$ cat config.mk
export PLATFORM = asap7
export DESIGN_NAME = vga_update_scheduler_flat
export DESIGN_NICKNAME = d
export VERILOG_FILES = /design/src/rtl/vga_pkg.sv /design/src/rtl/vga_update_scheduler_if.sv /design/src/rtl/vga_update_scheduler_rr_arb2.sv /design/src/rtl/vga_update_scheduler.sv /design/src/flat_wrapper.sv
export SDC_FILE = /design/constraint.sdc
export NUM_CORES = 1
export LEC_CHECK = 0
export ABC_AREA = 1
export BUFFER_PORTS_ARGS = -buffer_cell BUFx2_ASAP7_75t_R
export CAP_MARGIN = 20
export CORE_ASPECT_RATIO = 0.7
export CORE_MARGIN = 1.5
export CORE_UTILIZATION = 52
export CORNER = TC
export CTS_CLUSTER_DIAMETER = 15
export DETAILED_ROUTE_END_ITERATION = 8
export PLACE_DENSITY = 0.81
export SYNTH_ARGS = -nofsm -noshare
export SYNTH_HDL_FRONTEND = slang
export SYNTH_SLANG_ARGS = --single-unit
export TNS_END_PERCENT = 100
$ cat constraint.sdc
# times in ps, capacitances in fF
create_clock -name clk -period 290 [get_ports clk]
set_clock_uncertainty 20 [all_clocks]
set_input_delay 0 -clock clk [delete_from_list [all_inputs] [get_ports clk]]
set_output_delay 0 -clock clk [all_outputs]
set_load 5 [all_outputs]
$ cat src/rtl/vga_pkg.sv
// VGA timing constants shared with the sync generator,
// plus the update-scheduler state encoding.
package vga_pkg;

  localparam int VGA_H_ACTIVE   = 640;
  localparam int VGA_H_FP_END   = 656;
  localparam int VGA_H_SYNC_END = 752;
  localparam int VGA_H_TOTAL    = 800;

  localparam int VGA_V_ACTIVE = 480;
  localparam int VGA_V_TOTAL  = 525;

  localparam int VGA_ADDR_W = 4;
  localparam int VGA_DATA_W = 8;
  localparam int VGA_MAX_WR = 16;

  typedef enum logic {
    ST_IDLE = 1'b0,
    ST_HOLD = 1'b1
  } sched_state_e;

endpackage

$ cat src/rtl/vga_update_scheduler_if.sv
// Requester side and register-file write port of the
// display-register update scheduler.
interface vga_update_scheduler_if #(
  parameter int ADDR_W = 4,
  parameter int DATA_W = 8
);

  logic              req0;
  logic [ADDR_W-1:0] addr0;
  logic [DATA_W-1:0] data0;
  logic              ack0;

  logic              req1;
  logic [ADDR_W-1:0] addr1;
  logic [DATA_W-1:0] data1;
  logic              ack1;

  logic              wr_en;
  logic [ADDR_W-1:0] wr_addr;
  logic [DATA_W-1:0] wr_data;

  modport master (
    output req0, addr0, data0,
    output req1, addr1, data1,
    input  ack0, ack1,
    input  wr_en, wr_addr, wr_data
  );

  modport slave (
    input  req0, addr0, data0,
    input  req1, addr1, data1,
    output ack0, ack1,
    output wr_en, wr_addr, wr_data
  );

endinterface

$ cat src/rtl/vga_update_scheduler_rr_arb2.sv
// Two-way round-robin arbiter: ptr selects who wins a tie,
// a sole requester always wins.
module rr_arb2 (
  input  logic [1:0] req_i,
  input  logic       ptr_i,
  output logic [1:0] grant_o
);

  // Tie goes to the pointed-at requester.
  always_comb begin
    grant_o    = 2'b00;
    grant_o[0] = req_i[0] & (~req_i[1] | ~ptr_i);
    grant_o[1] = req_i[1] & (~req_i[0] |  ptr_i);
  end

endmodule

$ cat src/rtl/vga_update_scheduler.sv
// Grants register-file writes only during vertical blanking,
// round-robin between two requesters, capped per frame.
module vga_update_scheduler
  import vga_pkg::*;
#(
  parameter int V_ACTIVE = VGA_V_ACTIVE,
  parameter int V_TOTAL  = VGA_V_TOTAL,
  parameter int ADDR_W   = VGA_ADDR_W,
  parameter int DATA_W   = VGA_DATA_W,
  parameter int MAX_WR   = VGA_MAX_WR
) (
  input  logic       clk,
  input  logic       reset,
  input  logic [9:0] pix_y_i,
  vga_update_scheduler_if.slave bus,
  output logic       win_open_o,
  output logic       frame_done_o
);

  localparam int CNT_W = $clog2(MAX_WR + 1);

  localparam logic [9:0] WIN_LO = 10'(V_ACTIVE);
  localparam logic [9:0] WIN_HI = 10'(V_TOTAL - 2);

  localparam logic [CNT_W-1:0] CNT_MAX =
    CNT_W'(MAX_WR);

  sched_state_e state_q, state_d;

  logic win;
  logic win_rise;
  logic win_fall;
  logic win_open_q;
  logic frame_done_q;

  logic rr_ptr_q, rr_ptr_d;

  logic [CNT_W-1:0] wr_cnt_q, wr_cnt_d;
  logic [CNT_W-1:0] cnt_eff;

  logic       can_grant;
  logic       granted;
  logic [1:0] arb_req;
  logic [1:0] grant;

  logic wr_en_q, wr_en_d;
  logic ack0_q, ack0_d;
  logic ack1_q, ack1_d;

  logic [ADDR_W-1:0] wr_addr_q, wr_addr_d;
  logic [DATA_W-1:0] wr_data_q, wr_data_d;

  // The last line is a guard: a grant made on it would
  // land in visible line 0.
  assign win = (pix_y_i >= WIN_LO) &&
               (pix_y_i <= WIN_HI);

  assign win_rise = win & ~win_open_q;
  assign win_fall = ~win & win_open_q;

  // A window opening restarts the budget in the same
  // cycle, so a saturated count cannot block its first grant.
  assign cnt_eff = win_rise ? '0 : wr_cnt_q;

  assign can_grant = (state_q == ST_IDLE) && win &&
                     (cnt_eff < CNT_MAX);

  assign arb_req = can_grant ?
                   {bus.req1, bus.req0} : 2'b00;

  rr_arb2 u_arb (
    .req_i   (arb_req),
    .ptr_i   (rr_ptr_q),
    .grant_o (grant)
  );

  assign granted = |grant;

  // Next state and the registered write/ack values.
  always_comb begin
    state_d   = state_q;
    wr_en_d   = 1'b0;
    ack0_d    = 1'b0;
    ack1_d    = 1'b0;
    wr_addr_d = wr_addr_q;
    wr_data_d = wr_data_q;
    unique case (state_q)
      ST_IDLE: begin
        if (granted) begin
          state_d = ST_HOLD;
          wr_en_d = 1'b1;
          ack0_d  = grant[0];
          ack1_d  = grant[1];
          unique case (1'b1)
            grant[0]: begin
              wr_addr_d = bus.addr0;
              wr_data_d = bus.data0;
            end
            grant[1]: begin
              wr_addr_d = bus.addr1;
              wr_data_d = bus.data1;
            end
          endcase
        end
      end
      ST_HOLD: begin
        state_d = ST_IDLE;
      end
    endcase
  end

  // Loser of a grant gets priority next time.
  always_comb begin
    rr_ptr_d = rr_ptr_q;
    if (grant[0]) begin
      rr_ptr_d = 1'b1;
    end else if (grant[1]) begin
      rr_ptr_d = 1'b0;
    end
  end

  // Per-window grant count, cleared on window open.
  always_comb begin
    wr_cnt_d = wr_cnt_q;
    if (win_rise) begin
      wr_cnt_d = granted ? CNT_W'(1) : '0;
    end else if (granted && wr_cnt_q != CNT_MAX) begin
      wr_cnt_d = wr_cnt_q + CNT_W'(1);
    end
  end

  // State, arbitration and output registers.
  always_ff @(posedge clk or posedge reset) begin
    if (reset) begin
      state_q      <= ST_IDLE;
      rr_ptr_q     <= 1'b0;
      wr_cnt_q     <= '0;
      win_open_q   <= 1'b0;
      frame_done_q <= 1'b0;
      wr_en_q      <= 1'b0;
      ack0_q       <= 1'b0;
      ack1_q       <= 1'b0;
      wr_addr_q    <= '0;
      wr_data_q    <= '0;
    end else begin
      state_q      <= state_d;
      rr_ptr_q     <= rr_ptr_d;
      wr_cnt_q     <= wr_cnt_d;
      win_open_q   <= win;
      frame_done_q <= win_fall;
      wr_en_q      <= wr_en_d;
      ack0_q       <= ack0_d;
      ack1_q       <= ack1_d;
      wr_addr_q    <= wr_addr_d;
      wr_data_q    <= wr_data_d;
    end
  end

  assign bus.wr_en   = wr_en_q;
  assign bus.wr_addr = wr_addr_q;
  assign bus.wr_data = wr_data_q;
  assign bus.ack0    = ack0_q;
  assign bus.ack1    = ack1_q;

  assign win_open_o   = win_open_q;
  assign frame_done_o = frame_done_q;

endmodule
$ cat src/flat_wrapper.sv
// flat-port wrapper written by rule: the top's interface ports become plain ports
module vga_update_scheduler_flat import vga_pkg::*;
#(
  parameter int V_ACTIVE = VGA_V_ACTIVE,
  parameter int V_TOTAL  = VGA_V_TOTAL,
  parameter int ADDR_W   = VGA_ADDR_W,
  parameter int DATA_W   = VGA_DATA_W,
  parameter int MAX_WR   = VGA_MAX_WR
)
  (clk, reset, pix_y_i, win_open_o, frame_done_o, bus_req0, bus_addr0, bus_data0, bus_req1, bus_addr1, bus_data1, bus_ack0, bus_ack1, bus_wr_en, bus_wr_addr, bus_wr_data);
  vga_update_scheduler_if #(.ADDR_W(ADDR_W), .DATA_W(DATA_W)) bus_i ();
  input  logic clk;
  input  logic reset;
  input  logic [9:0] pix_y_i;
  output logic win_open_o;
  output logic frame_done_o;
  input wire logic [$bits(bus_i.req0)-1:0] bus_req0;
  input wire logic [$bits(bus_i.addr0)-1:0] bus_addr0;
  input wire logic [$bits(bus_i.data0)-1:0] bus_data0;
  input wire logic [$bits(bus_i.req1)-1:0] bus_req1;
  input wire logic [$bits(bus_i.addr1)-1:0] bus_addr1;
  input wire logic [$bits(bus_i.data1)-1:0] bus_data1;
  output wire logic [$bits(bus_i.ack0)-1:0] bus_ack0;
  output wire logic [$bits(bus_i.ack1)-1:0] bus_ack1;
  output wire logic [$bits(bus_i.wr_en)-1:0] bus_wr_en;
  output wire logic [$bits(bus_i.wr_addr)-1:0] bus_wr_addr;
  output wire logic [$bits(bus_i.wr_data)-1:0] bus_wr_data;
  assign bus_i.req0 = bus_req0;
  assign bus_i.addr0 = bus_addr0;
  assign bus_i.data0 = bus_data0;
  assign bus_i.req1 = bus_req1;
  assign bus_i.addr1 = bus_addr1;
  assign bus_i.data1 = bus_data1;
  assign bus_ack0 = bus_i.ack0;
  assign bus_ack1 = bus_i.ack1;
  assign bus_wr_en = bus_i.wr_en;
  assign bus_wr_addr = bus_i.wr_addr;
  assign bus_wr_data = bus_i.wr_data;
  vga_update_scheduler #(.V_ACTIVE(V_ACTIVE), .V_TOTAL(V_TOTAL), .ADDR_W(ADDR_W), .DATA_W(DATA_W), .MAX_WR(MAX_WR)) u_core (.clk(clk), .reset(reset), .pix_y_i(pix_y_i), .bus(bus_i), .win_open_o(win_open_o), .frame_done_o(frame_done_o));
endmodule
==> summary.txt, run 1 <==
Run status
  – Status: finished, violations left
  – Violated checks: negative setup slack

Yosys
  – Seq cells post-synth: 23
  – Cell count after synthesis: between 150 and 200
  – Sequential share of the synthesized area: 0.389
  – Synth unique cells: 22
  – Syn avg cell area: roughly 0.13 um2
  – Syn Std Cell Area: 22.4 um2
  – Number of synthesis warnings: 1

Worst setup path
  – Worst Setup Start Kind: register
  – FF-to-FF End: u_core.bus.wr_data[1]
  – Worst reg2reg path depth: 9
  – Max incr delay on CP: ~80 ps
  – Flop-to-flop setup slack: -0.8 ps
  – CP Cell Sequence: INVx4, AO21x2, INVx2, OAI21x1, NOR2x2, BUFx12f, AND2x4, OAI21x1, BUFx2
  – Critical Path AT: 311 ps
  – CP Capture Type: register
  – Worst-path fanout max: 13
  – Cell repeated most along the worst path: OAI21x1
  – Slowest CP cell: DFFASRHQNx1
  – Worst reg2reg startpoint: u_core.win_open_o
  – CP Class: reg -> reg
  – WP data required: around 310 ps
  – Crit path buf inv count: 4
  – CP top delay family: flip-flops

Global route
  – Pin count of the biggest net entering global routing: 26
  – All-Layer GR Usage: 0.0974
  – Global route total overflow: 0
  – First-pass GRT wire length: 1100 um
  – Number of global-route vias before repair: roughly 2200

Routing
  – DRC viols: 0
  – Drt wl/cell: between 1.5 and 2 um
  – Routed vias: between 2000 and 2500
  – Routed Antenna Nets: 0
  – Vias/cell: ~6.0
  – DR iter-0 viols: 25
  – WL final: between 700 and 800 um
  – Drt pass-1 iters: 4

Placement
  – Input/output buffers: 52
  – GP Congestion: ~0.52
  – Post-place setup slack: 19.1 ps
  – Hpwl dp: ~350 um
  – Post-DP Area: approximately 28 um2

Clock network
  – H-tree levels: 1
  – CTS clock-pin slew for the worst setup and hold paths: ~41 ps
  – CTS tree: done
  – CTS max path bufs: 2
  – Num Clock Sinks: 23
  – Total CTS buffers: 3
  – Root Driver: BUFx2
  – Worst skew pair latency: roughly 50 ps

Power
  – Peak supply drop: 3.47 mV
  – Pwr/cell area: between 9000 and 10000 mW/mm2
  – Total power: 0.327 mW
  – Leakage: 30.0 nW

Layout
  – Layout net count: 390
  – Most frequent cells in the layout: 151 x BUFx2, 43 x INVx1, 23 x DFFASRHQNx1, 23 x TIEHIx1, 20 x NAND2x1
  – Core Util, Final: 0.894
  – Share of layout cells above drive strength 1: 0.544
  – Multi-input combinational cell area: approximately 11 um2
  – Design area: ~36 um2
  – # fillers: 125
  – Storage cell area: around 8.7 um2
  – Antenna cells: 0
  – Commonest non-fill, non-tap cell in the layout: BUFx2
  – Area growth syn-to-layout: 60.1%

Job
  – Max-cap violations: 0

Min path
  – Min-delay src: pix_y_i[2]
  – Hold EP: u_core.win_open_o
  – Worst hold path depth: 6
  – HP Class: in -> reg

STA
  – Final worst path period share: 1.00
  – Worst setup margin: -0.812 ps
  – Tmin final: slightly below 300 ps
  – Rel. slew slack: 0.359
  – Max-slew violations: 0
  – Fmax: around 3400 MHz
  – Final setup violation count: 1
  – Least-Margin Pin Slew: approximately 210 ps
  – Final Hold Viols: 0

Die
  – Initial core utilization: 0.558
  – # IOs: 55
  – Die Wd: 10.8 um
  – Die area: a little over 90 um2
  – Die Ht: 8.49 um
  – Rows: 19
  – Placeable Area: about 40 um2
==> synth_stat cells, drive strengths merged <==
cell       count  area share
INV           47       0.096
DFFASRHQN     23        0.39
NAND2         23       0.098
OAI21         18       0.094
AND2          17       0.085
AOI21         17       0.088
NOR2          16       0.078
BUF            4       0.031
AO21           3       0.012
NAND3          2       0.014
AND3           1      0.0039
AND4           1      0.0046
OA21           1      0.0046
TIEHI          1      0.0020
==> routing by layer <==
metal / track usage / vias up / routed length (um)
M2: 0.166 / 1195 / 215
M7: 0 / - / 0
M4: 0.0349 / 67 / 93
M6: 0 / 0 / 0
M1: - / 844 / -
M5: 0.0474 / 0 / 63
M3: 0.227 / 229 / 401
==> area by class of cell <==
cell class,instances,share of cell area
repair buffers,155,0.326
clock buffers,4,0.0118
well taps,38,0.0309
inverters,47,0.0601
flip-flops and latches,23,0.243
tie cells,23,0.0280
multi-input cells,99,0.301
==> where the power goes <==
group / switching [mW] / internal, mW
Sequential: 0.0100 / 0.0992
Clock: 0.0300 / 0.0251
Combinational: 0.0972 / 0.0649
Total: 0.137 / 0.189
==> cells by family after synthesis <==
kind of cell | after synthesis | share of synthesized area
and+or+nand+nor | 60 | 0.283
DFF | 23 | 0.389
AOI/OAI and AO/OA | 39 | 0.199
other | 1 | 0.00195
buffers and inverters | 51 | 0.127
==> registers in the layout, summed over array words and instances (netlist names) <==
name,cells
u_core.frame_done_o,1
u_core.bus.ack1,1
u_core.win_open_o,1
u_core.state_q,1
u_core.bus.ack0,1
u_core.wr_cnt_q,5
u_core.bus.wr_data,8
u_core.rr_ptr_q,1
u_core.bus.wr_addr,4
==> how the worst max path moves through the flow <==
| stage | start | end | slack [ps] | depth (start not counted) |
|---|---|---|---|---|
| 2_1_floorplan | u_core.win_open_o | u_core.bus.wr_data[3] | 8 | 8 |
| 3_3_place_gp | u_core.wr_cnt_q[4] | u_core.bus.wr_data[0] | 22 | 8 |
| 3_5_place_dp | u_core.wr_cnt_q[4] | u_core.bus.wr_data[6] | 19 | 8 |
| 4_1_cts | u_core.wr_cnt_q[4] | u_core.bus.wr_data[1] | 5 | 9 |
| 5_1_grt | u_core.win_open_o | u_core.bus.wr_data[1] | -3 | 9 |
| 6_report | u_core.win_open_o | u_core.bus.wr_data[1] | -0.8 | 9 |
==> worst register-to-register path: stages (launching register included) <==
cell and delay (ps):
DFFASRHQNx1 79, INVx4 13, AO21x2 27, INVx2 10
OAI21x1 18, NOR2x2 29, BUFx12f 26, AND2x4 29
OAI21x1 10, BUFx2 19
==> timing repair <==
item,in CTS,in global routing
setup endpoints to repair,0,11
setup buffers,0,2
hold buffers,95,1
endpoints found under the hold margin,46,1
resized for setup,0,4
==> metrics by stage <==
step | hold WS (ps) | setup TNS (ps) | std cells
after floorplan | -11.9 | 0 | 196
after global placement | 6.81 | 0 | 286
after detailed placement | 7.20 | 0 | 286
after CTS | 0.464 | 0 | 385
after global routing | 2.53 | -2.98 | 389
final | 3.77 | -0.812 | 389
Power figures use the tool's default switching activity.
==> run 2, diff against run 1 <==
- CORE_UTILIZATION: 52 -> 53
- PLACE_DENSITY: 0.81 -> 0.82
- SKIP_CTS_REPAIR_TIMING: unset -> 1
- clock period: 290 -> 351 ps (I/O delays scaled with it)
==> summary.txt, run 2 (synthesis results as in run 1) <==
Run status
  – Status: finished clean

Layout
  – Commonest non-fill, non-tap cell in the layout: BUFx2
  – Share of layout cells above drive strength 1: 0.529 (-0.0147)
  – Area growth syn-to-layout: 55.5%
  – Antenna cells: 0 (unchanged)
  – Max reg flops: 8 (unchanged)
  – Post-route insts no fill: 378 (-2.8%)
  – Most frequent cells in the layout: 145 x BUFx2, 43 x INVx1, 23 x DFFASRHQNx1, 23 x TIEHIx1, 20 x NAND2x1
  – Layout net count: 379 (-2.8%)
  – # fillers: 131 (+4.8%)

Power
  – Net Sw Power: 0.112 mW (-18%)
  – Pwr/cell area: 7730 mW/mm2 (-15%)
  – Cell-internal power: 0.158 mW (-17%)
  – Logic pwr share: 0.494 (-0.003)
  – Sequential Power Share: 0.335 (about the same)
  – Clock network fraction of total power: 0.171 (+0.002)
  – Peak supply drop: 2.79 mV (-19%)
  – Leakage: 28.9 nW (-3.6%)
  – Switching share of total power: 0.416 (-0.00474)

Worst setup path
  – Crit path buf inv count: 5 (+1)
  – Worst reg2reg path depth: 10 (+1)
  – Worst reg2reg startpoint: u_core.win_open_o
  – WP data required: 372 ps (+62 ps)
  – Worst Setup Start Kind: register
  – CP Capture Type: register
  – CP Class: reg -> reg
  – CP Cell Sequence: INVx4, AO21x2, INVx2, OAI21x1, NOR2x2, BUFx6f, AOI21x1, BUFx2, OAI21x1, BUFx2
  – FF-to-FF End: u_core.bus.wr_data[0]
  – Critical Path AT: 363 ps (+52 ps)
  – Flop-to-flop setup slack: 9 ps (+10 ps)
  – Worst-path fanout max: 17 (+4)
  – Max incr delay on CP: 89 ps (+10 ps)
  – Slowest CP cell: DFFASRHQNx1
  – CP top delay family: buffers and inverters

Min path
  – HP Class: in -> reg
  – Min-delay src: pix_y_i[4]
  – Worst hold path depth: 7 (+1)
  – Hold EP: u_core.win_open_o

STA
  – Final setup violation count: 0 (-1)
  – Least-Margin Pin Slew: 198 ps (-7.36 ps)
  – Final worst path period share: 0.973 (-0.0296)
  – Fmax: 2930 MHz (-15%)
  – Setup TNS: 0 ps (+0.812 ps)
  – Final worst hold slack: 1.44 ps (-2.32 ps)
  – Tmin final: 342 ps (+50.8 ps)
  – Worst setup margin: 9.40 ps (+10.2 ps)
  – RSZ-0062 raised after global routing: no
  – Final Hold Viols: 0 (unchanged)
  – Max-slew violations: 0 (unchanged)
  – Rel. slew slack: 0.382 (+0.0230)

Job
  – Max-cap violations: 0 (unchanged)

Global route
  – All-Layer GR Usage: 0.0567 (-0.0407)
  – Global route total overflow: 0 (unchanged)
  – Pin count of the biggest net entering global routing: 24 (-7.7%)
  – First-pass GRT wire length: 668 um (-39%)
  – Number of global-route vias before repair: 1578 (-29%)

Clock network
  – H-tree levels: 1 (unchanged)
  – Num Clock Sinks: 23 (unchanged)
  – Total CTS buffers: 3 (unchanged)
  – CTS tree: done
  – CTS clock-pin slew for the worst setup and hold paths: 42 ps (about the same)
  – Root Driver: BUFx2
  – Worst skew pair latency: 52 ps (about the same)
  – CTS max path bufs: 2 (unchanged)

Routing
  – Drt pass-1 iters: 3 (-1)
  – Routed vias: 2228 (-4.6%)
  – WL final: 679 um (-12%)
  – Routed Antenna Nets: 0 (unchanged)
  – DR iter-0 viols: 15 (-40%)
  – Vias/cell: 5.89 (-1.8%)
  – Drt wl/cell: 1.80 um (-9.7%)
  – DRC viols: 0 (unchanged)

Die
  – Die Ht: 8.44 um (-0.61%)
  – Rows: 19 (unchanged)
  – Placeable Area: 39.6 um2 (-1.4%)
  – Die Wd: 10.8 um (-0.68%)
  – # IOs: 55 (unchanged)
  – Die area: 91.0 um2 (-1.3%)
  – Initial core utilization: 0.566 (+0.00781)

Placement
  – Input/output buffers: 52 (unchanged)
  – Post-place setup slack: 46.3 ps (+27.1 ps)
  – GP Congestion: 0.502 (-4.0%)
  – Hpwl dp: 335 um (-2.9%)
  – Total placed cells including tap cells: 284 (-0.70%)
[run 2: changes by cell type in the layout (fill, tap and decap cells not counted)]
| cell | delta |
|---|---|
| BUFx3 | -4 |
| BUFx2 | -6 |
| BUFx12f | -1 |
[run 2: tightest hold or removal path: cells and delay by family]
family	cells	cell delay, ps
buffers and inverters	3	43
AND/OR/NAND/NOR	4	50
[run 2: how the worst max path moves through the flow]
stage | to | cells past startpoint | startpoint | slack, ps
after floorplan | u_core.bus.wr_data[3] | 8 | u_core.win_open_o | 69
after global placement | u_core.bus.wr_data[2] | 8 | u_core.win_open_o | 51
after detailed placement | u_core.bus.wr_addr[0] | 8 | u_core.win_open_o | 46
after CTS | u_core.bus.wr_addr[0] | 8 | u_core.win_open_o | 42
after global routing | u_core.bus.wr_data[0] | 10 | u_core.win_open_o | 0.3
final | u_core.bus.wr_data[0] | 10 | u_core.win_open_o | 9
[run 2: area by class of cell]
class,count,area [um2],share of cell area
well taps,38,1.11,0.0318
tie cells,23,1.01,0.0289
multi-input cells,99,10.8,0.310
inverters,47,2.16,0.0619
clock buffers,4,0.423,0.0121
repair buffers,144,10.6,0.305
flip-flops and latches,23,8.72,0.250
[run 2: metrics by stage]
step / power, mW / util / instance area (um2)
floorplan: 0.169 / - / 23.4
detailed placement: 0.197 / 0.704 / 27.9
global route: 0.276 / 0.880 / 34.9
CTS: 0.240 / 0.714 / 28.3
finish: 0.270 / 0.880 / 34.9
global placement: 0.197 / 0.704 / 27.9
[run 2: power by group through the flow]
stage,Combinational [mW],Clock (mW),Sequential [mW]
after floorplan,0.0788,0,0.0905
after CTS,0.106,0.0449,0.0893
after global routing,0.138,0.0470,0.0909
after detailed placement,0.106,0,0.0916
final,0.133,0.0462,0.0903
after global placement,0.106,0,0.0912
[run 2: routing by layer]
layer / vias to the layer above / track usage / wire length (um)
M6: 0 / 0 / 0
M3: 206 / 0.0989 / 364
M5: 0 / 0.0302 / 51
M2: 1148 / 0.121 / 189
M4: 52 / 0.0318 / 74
M7: - / 0 / 0
M1: 822 / - / -
==> run 3, diff against run 2 <==
- PLACE_DENSITY: 0.82 -> 0.83
- SYNTH_HIERARCHICAL: unset -> 1
- SYNTH_MINIMUM_KEEP_SIZE: unset -> 0
==> summary.txt, run 3 <==
Die
  – Die Ht: 8.17 um (-3.2%)
  – Placeable Area: 35.7 um2 (-9.9%)
  – Die area: 84.9 um2 (-6.7%)
  – Die Wd: 10.4 um (-3.6%)
  – Initial core utilization: 0.567 (+0.00135)
  – # IOs: 55 (unchanged)
  – Rows: 18 (-1)

Yosys
  – Syn Std Cell Area: 20.3 um2 (-9.7%)
  – Top cells by area, synth: DFFASRHQNx1 43%, AO21x1 12%, AND2x2 12%, INVx1 6.7%, NAND2x1 5.2%
  – Number of synthesis warnings: 34 (+33)
  – Cell count after synthesis: 162 (-6.9%)
  – Synth cell count leaders: 31 x INVx1, 28 x AO21x1, 27 x AND2x2, 23 x DFFASRHQNx1, 12 x NAND2x1
  – Synth async-reset ratio: 1.00 (unchanged)
  – Most used DFF post-synth: DFFASRHQNx1
  – Leading area contributor after synthesis: DFFASRHQNx1
  – Sequential share of the synthesized area: 0.431 (+0.0417)
  – Most frequent cell after synthesis: INVx1
  – Syn avg cell area: 0.125 um2 (-3.0%)
  – Top cell type's share of synthesized area: 0.431 (+0.0417)
  – Seq cells post-synth: 23 (unchanged)
  – Synth unique cells: 20 (-9.1%)

STA
  – Setup TNS: 0 ps (unchanged)
  – Tmin final: 346 ps (+4.02 ps)
  – Final worst path period share: 0.985 (+0.0115)
  – Final worst hold slack: -3.18 ps (-4.62 ps)
  – Rel. slew slack: 0.373 (-0.00852)
  – Least-Margin Pin Slew: 201 ps (+2.73 ps)
  – Final Hold Viols: 1 (+1)
  – Max-slew violations: 0 (unchanged)
  – Fmax: 2890 MHz (-1.2%)
  – Final setup violation count: 0 (unchanged)

Global route
  – Number of global-route vias before repair: 1449 (-8.2%)
  – Global route total overflow: 0 (unchanged)
  – Pin count of the biggest net entering global routing: 24 (unchanged)
  – All-Layer GR Usage: 0.0581 (+0.00135)
  – First-pass GRT wire length: 642 um (-3.9%)

Clock network
  – Total CTS buffers: 3 (unchanged)
  – CTS max path bufs: 2 (unchanged)
  – Root Driver: BUFx2
  – Worst skew pair latency: 51 ps (about the same)
  – H-tree levels: 1 (unchanged)
  – Num Clock Sinks: 23 (unchanged)
  – CTS tree: done
  – CTS clock-pin slew for the worst setup and hold paths: 43 ps (about the same)

Worst setup path
  – Worst reg2reg startpoint: u_core/state_q
  – Slowest CP cell: DFFASRHQNx1
  – Flop-to-flop setup slack: 5 ps (-4 ps)
  – Critical path launch point: u_core/state_q
  – CP Cell Sequence: INVx2, AO21x1, AO21x1, NOR2x1, INVx2, AOI21x1, INVx3, NAND2x2, OAI21x1, OA21x2, NOR3x1
  – Worst Setup Start Kind: register
  – Max incr delay on CP: 77 ps (-12 ps)
  – WP data required: 362 ps (-10 ps)
  – CP Class: reg -> reg
  – Worst-path fanout max: 8 (-9)
  – CP Capture Type: register
  – Critical Path AT: 357 ps (-6 ps)

Routing
  – Drt pass-1 iters: 4 (+1)
  – WL final: 621 um (-8.5%)
  – Vias/cell: 5.85 (-0.80%)
  – Routed vias: 2023 (-9.2%)
  – DR iter-0 viols: 48 (+33)
  – Routed Antenna Nets: 0 (unchanged)
  – Drt wl/cell: 1.79 um (about the same)
  – DRC viols: 0 (unchanged)

Placement
  – Input/output buffers: 52 (unchanged)
  – GP Congestion: 0.487 (-2.8%)
  – Post-DP Area: 26.3 um2 (-5.8%)
  – Hpwl dp: 337 um (+0.60%)

Power
  – Peak supply drop: 3.28 mV (+17%)
  – Leakage: 25.3 nW (-12%)
  – Pwr/cell area: 8310 mW/mm2 (+7.5%)

Layout
  – Design area: 31.8 um2 (-8.9%)
  – Max reg flops: 8 (unchanged)
  – Commonest non-fill, non-tap cell in the layout: BUFx2
  – Antenna cells: 0 (unchanged)
  – Most frequent cells in the layout: 122 x BUFx2, 28 x INVx1, 28 x AO21x1, 27 x AND2x2
  – Share of layout cells above drive strength 1: 0.552 (+0.0222)
  – Core Util, Final: 0.890 (+0.0101)
  – Layout net count: 349 (-7.9%)
  – Area growth syn-to-layout: 56.9%

Job
  – Max-cap violations: 0 (unchanged)

Min path
  – HP Class: in -> reg
  – Min-delay src: bus_req0

Run status
  – Violated checks: negative hold slack
  – Status: finished, violations left
## run 3: cell count changes in the layout (fill, tap and decap cells not counted), moves of 9 or more
cell,previous run,this run
INVx1,43,28
AND2x2,10,27
OAI21x1,18,4
AO21x1,2,28
AOI21x1,17,5
NAND2x1,20,11
BUFx2,145,122
## run 3: layout make-up
type | instances | area [um2]
multi-input combinational | 98 | 9.58
timing repair buffer | 126 | 9.29
sequential | 23 | 8.72
fill | 131 | 3.92
inverter | 36 | 1.71
tap | 36 | 1.05
tie | 23 | 1.01
clock buffer | 4 | 0.423
## run 3: where the power goes
part / internal [mW] / switching [mW]
clock network: 0.0208 / 0.0251
registers: 0.0832 / 0.0135
logic: 0.0568 / 0.0645
total: 0.161 / 0.103
## run 3: through the flow
step / setup WS (ps) / hold WS [ps] / power [mW] / cells
finish: 5.38 / -3.18 / 0.264 / 346
global route: -3.59 / -0.0425 / 0.270 / 346
CTS: 2.68 / -40.1 / 0.245 / 277
detailed placement: 5.23 / 22.0 / 0.203 / 273
global placement: 12.2 / 21.6 / 0.202 / 273
floorplan: -6.63 / 4.27 / 0.176 / 184
## run 3: critical path: cells and delay by family, from the launching register on
family | cells | cell delay, ps
simple gates | 3 | 46
compound gates | 5 | 141
buf+inv | 3 | 38
flops | 1 | 77
## run 3: path summary, 6_finish.rpt
kind	end	cells past startpoint
max reg2reg	u_core/wr_cnt_q[1]	11
min in group asynchronous	u_core/rr_ptr_q	4
max in group asynchronous	u_core/wr_cnt_q[1]	4
min	u_core/wr_cnt_q[0]	8
max	u_core/wr_cnt_q[1]	11
min reg2reg	u_core/rr_ptr_q	2
## run 3: cell families after synthesis
kind of cell           Yosys count  share of synthesized area
AND/OR/NAND/NOR                 59                      0.287
AO/OA/AOI/OAI                   39                      0.183
other                            1                    0.00216
buffers and inverters           40                     0.0972
flip-flops                      23                      0.431
## run 3: layer usage
| layer | global-route usage | up-vias | wire length, um |
|---|---|---|---|
| M4 | 0.0309 | 27 | 74 |
| M1 | - | 764 | - |
| M5 | 0.0284 | 0 | 26 |
| M2 | 0.124 | 1056 | 178 |
| M6 | 0 | 0 | 0 |
| M7 | 0 | - | 0 |
| M3 | 0.104 | 176 | 342 |
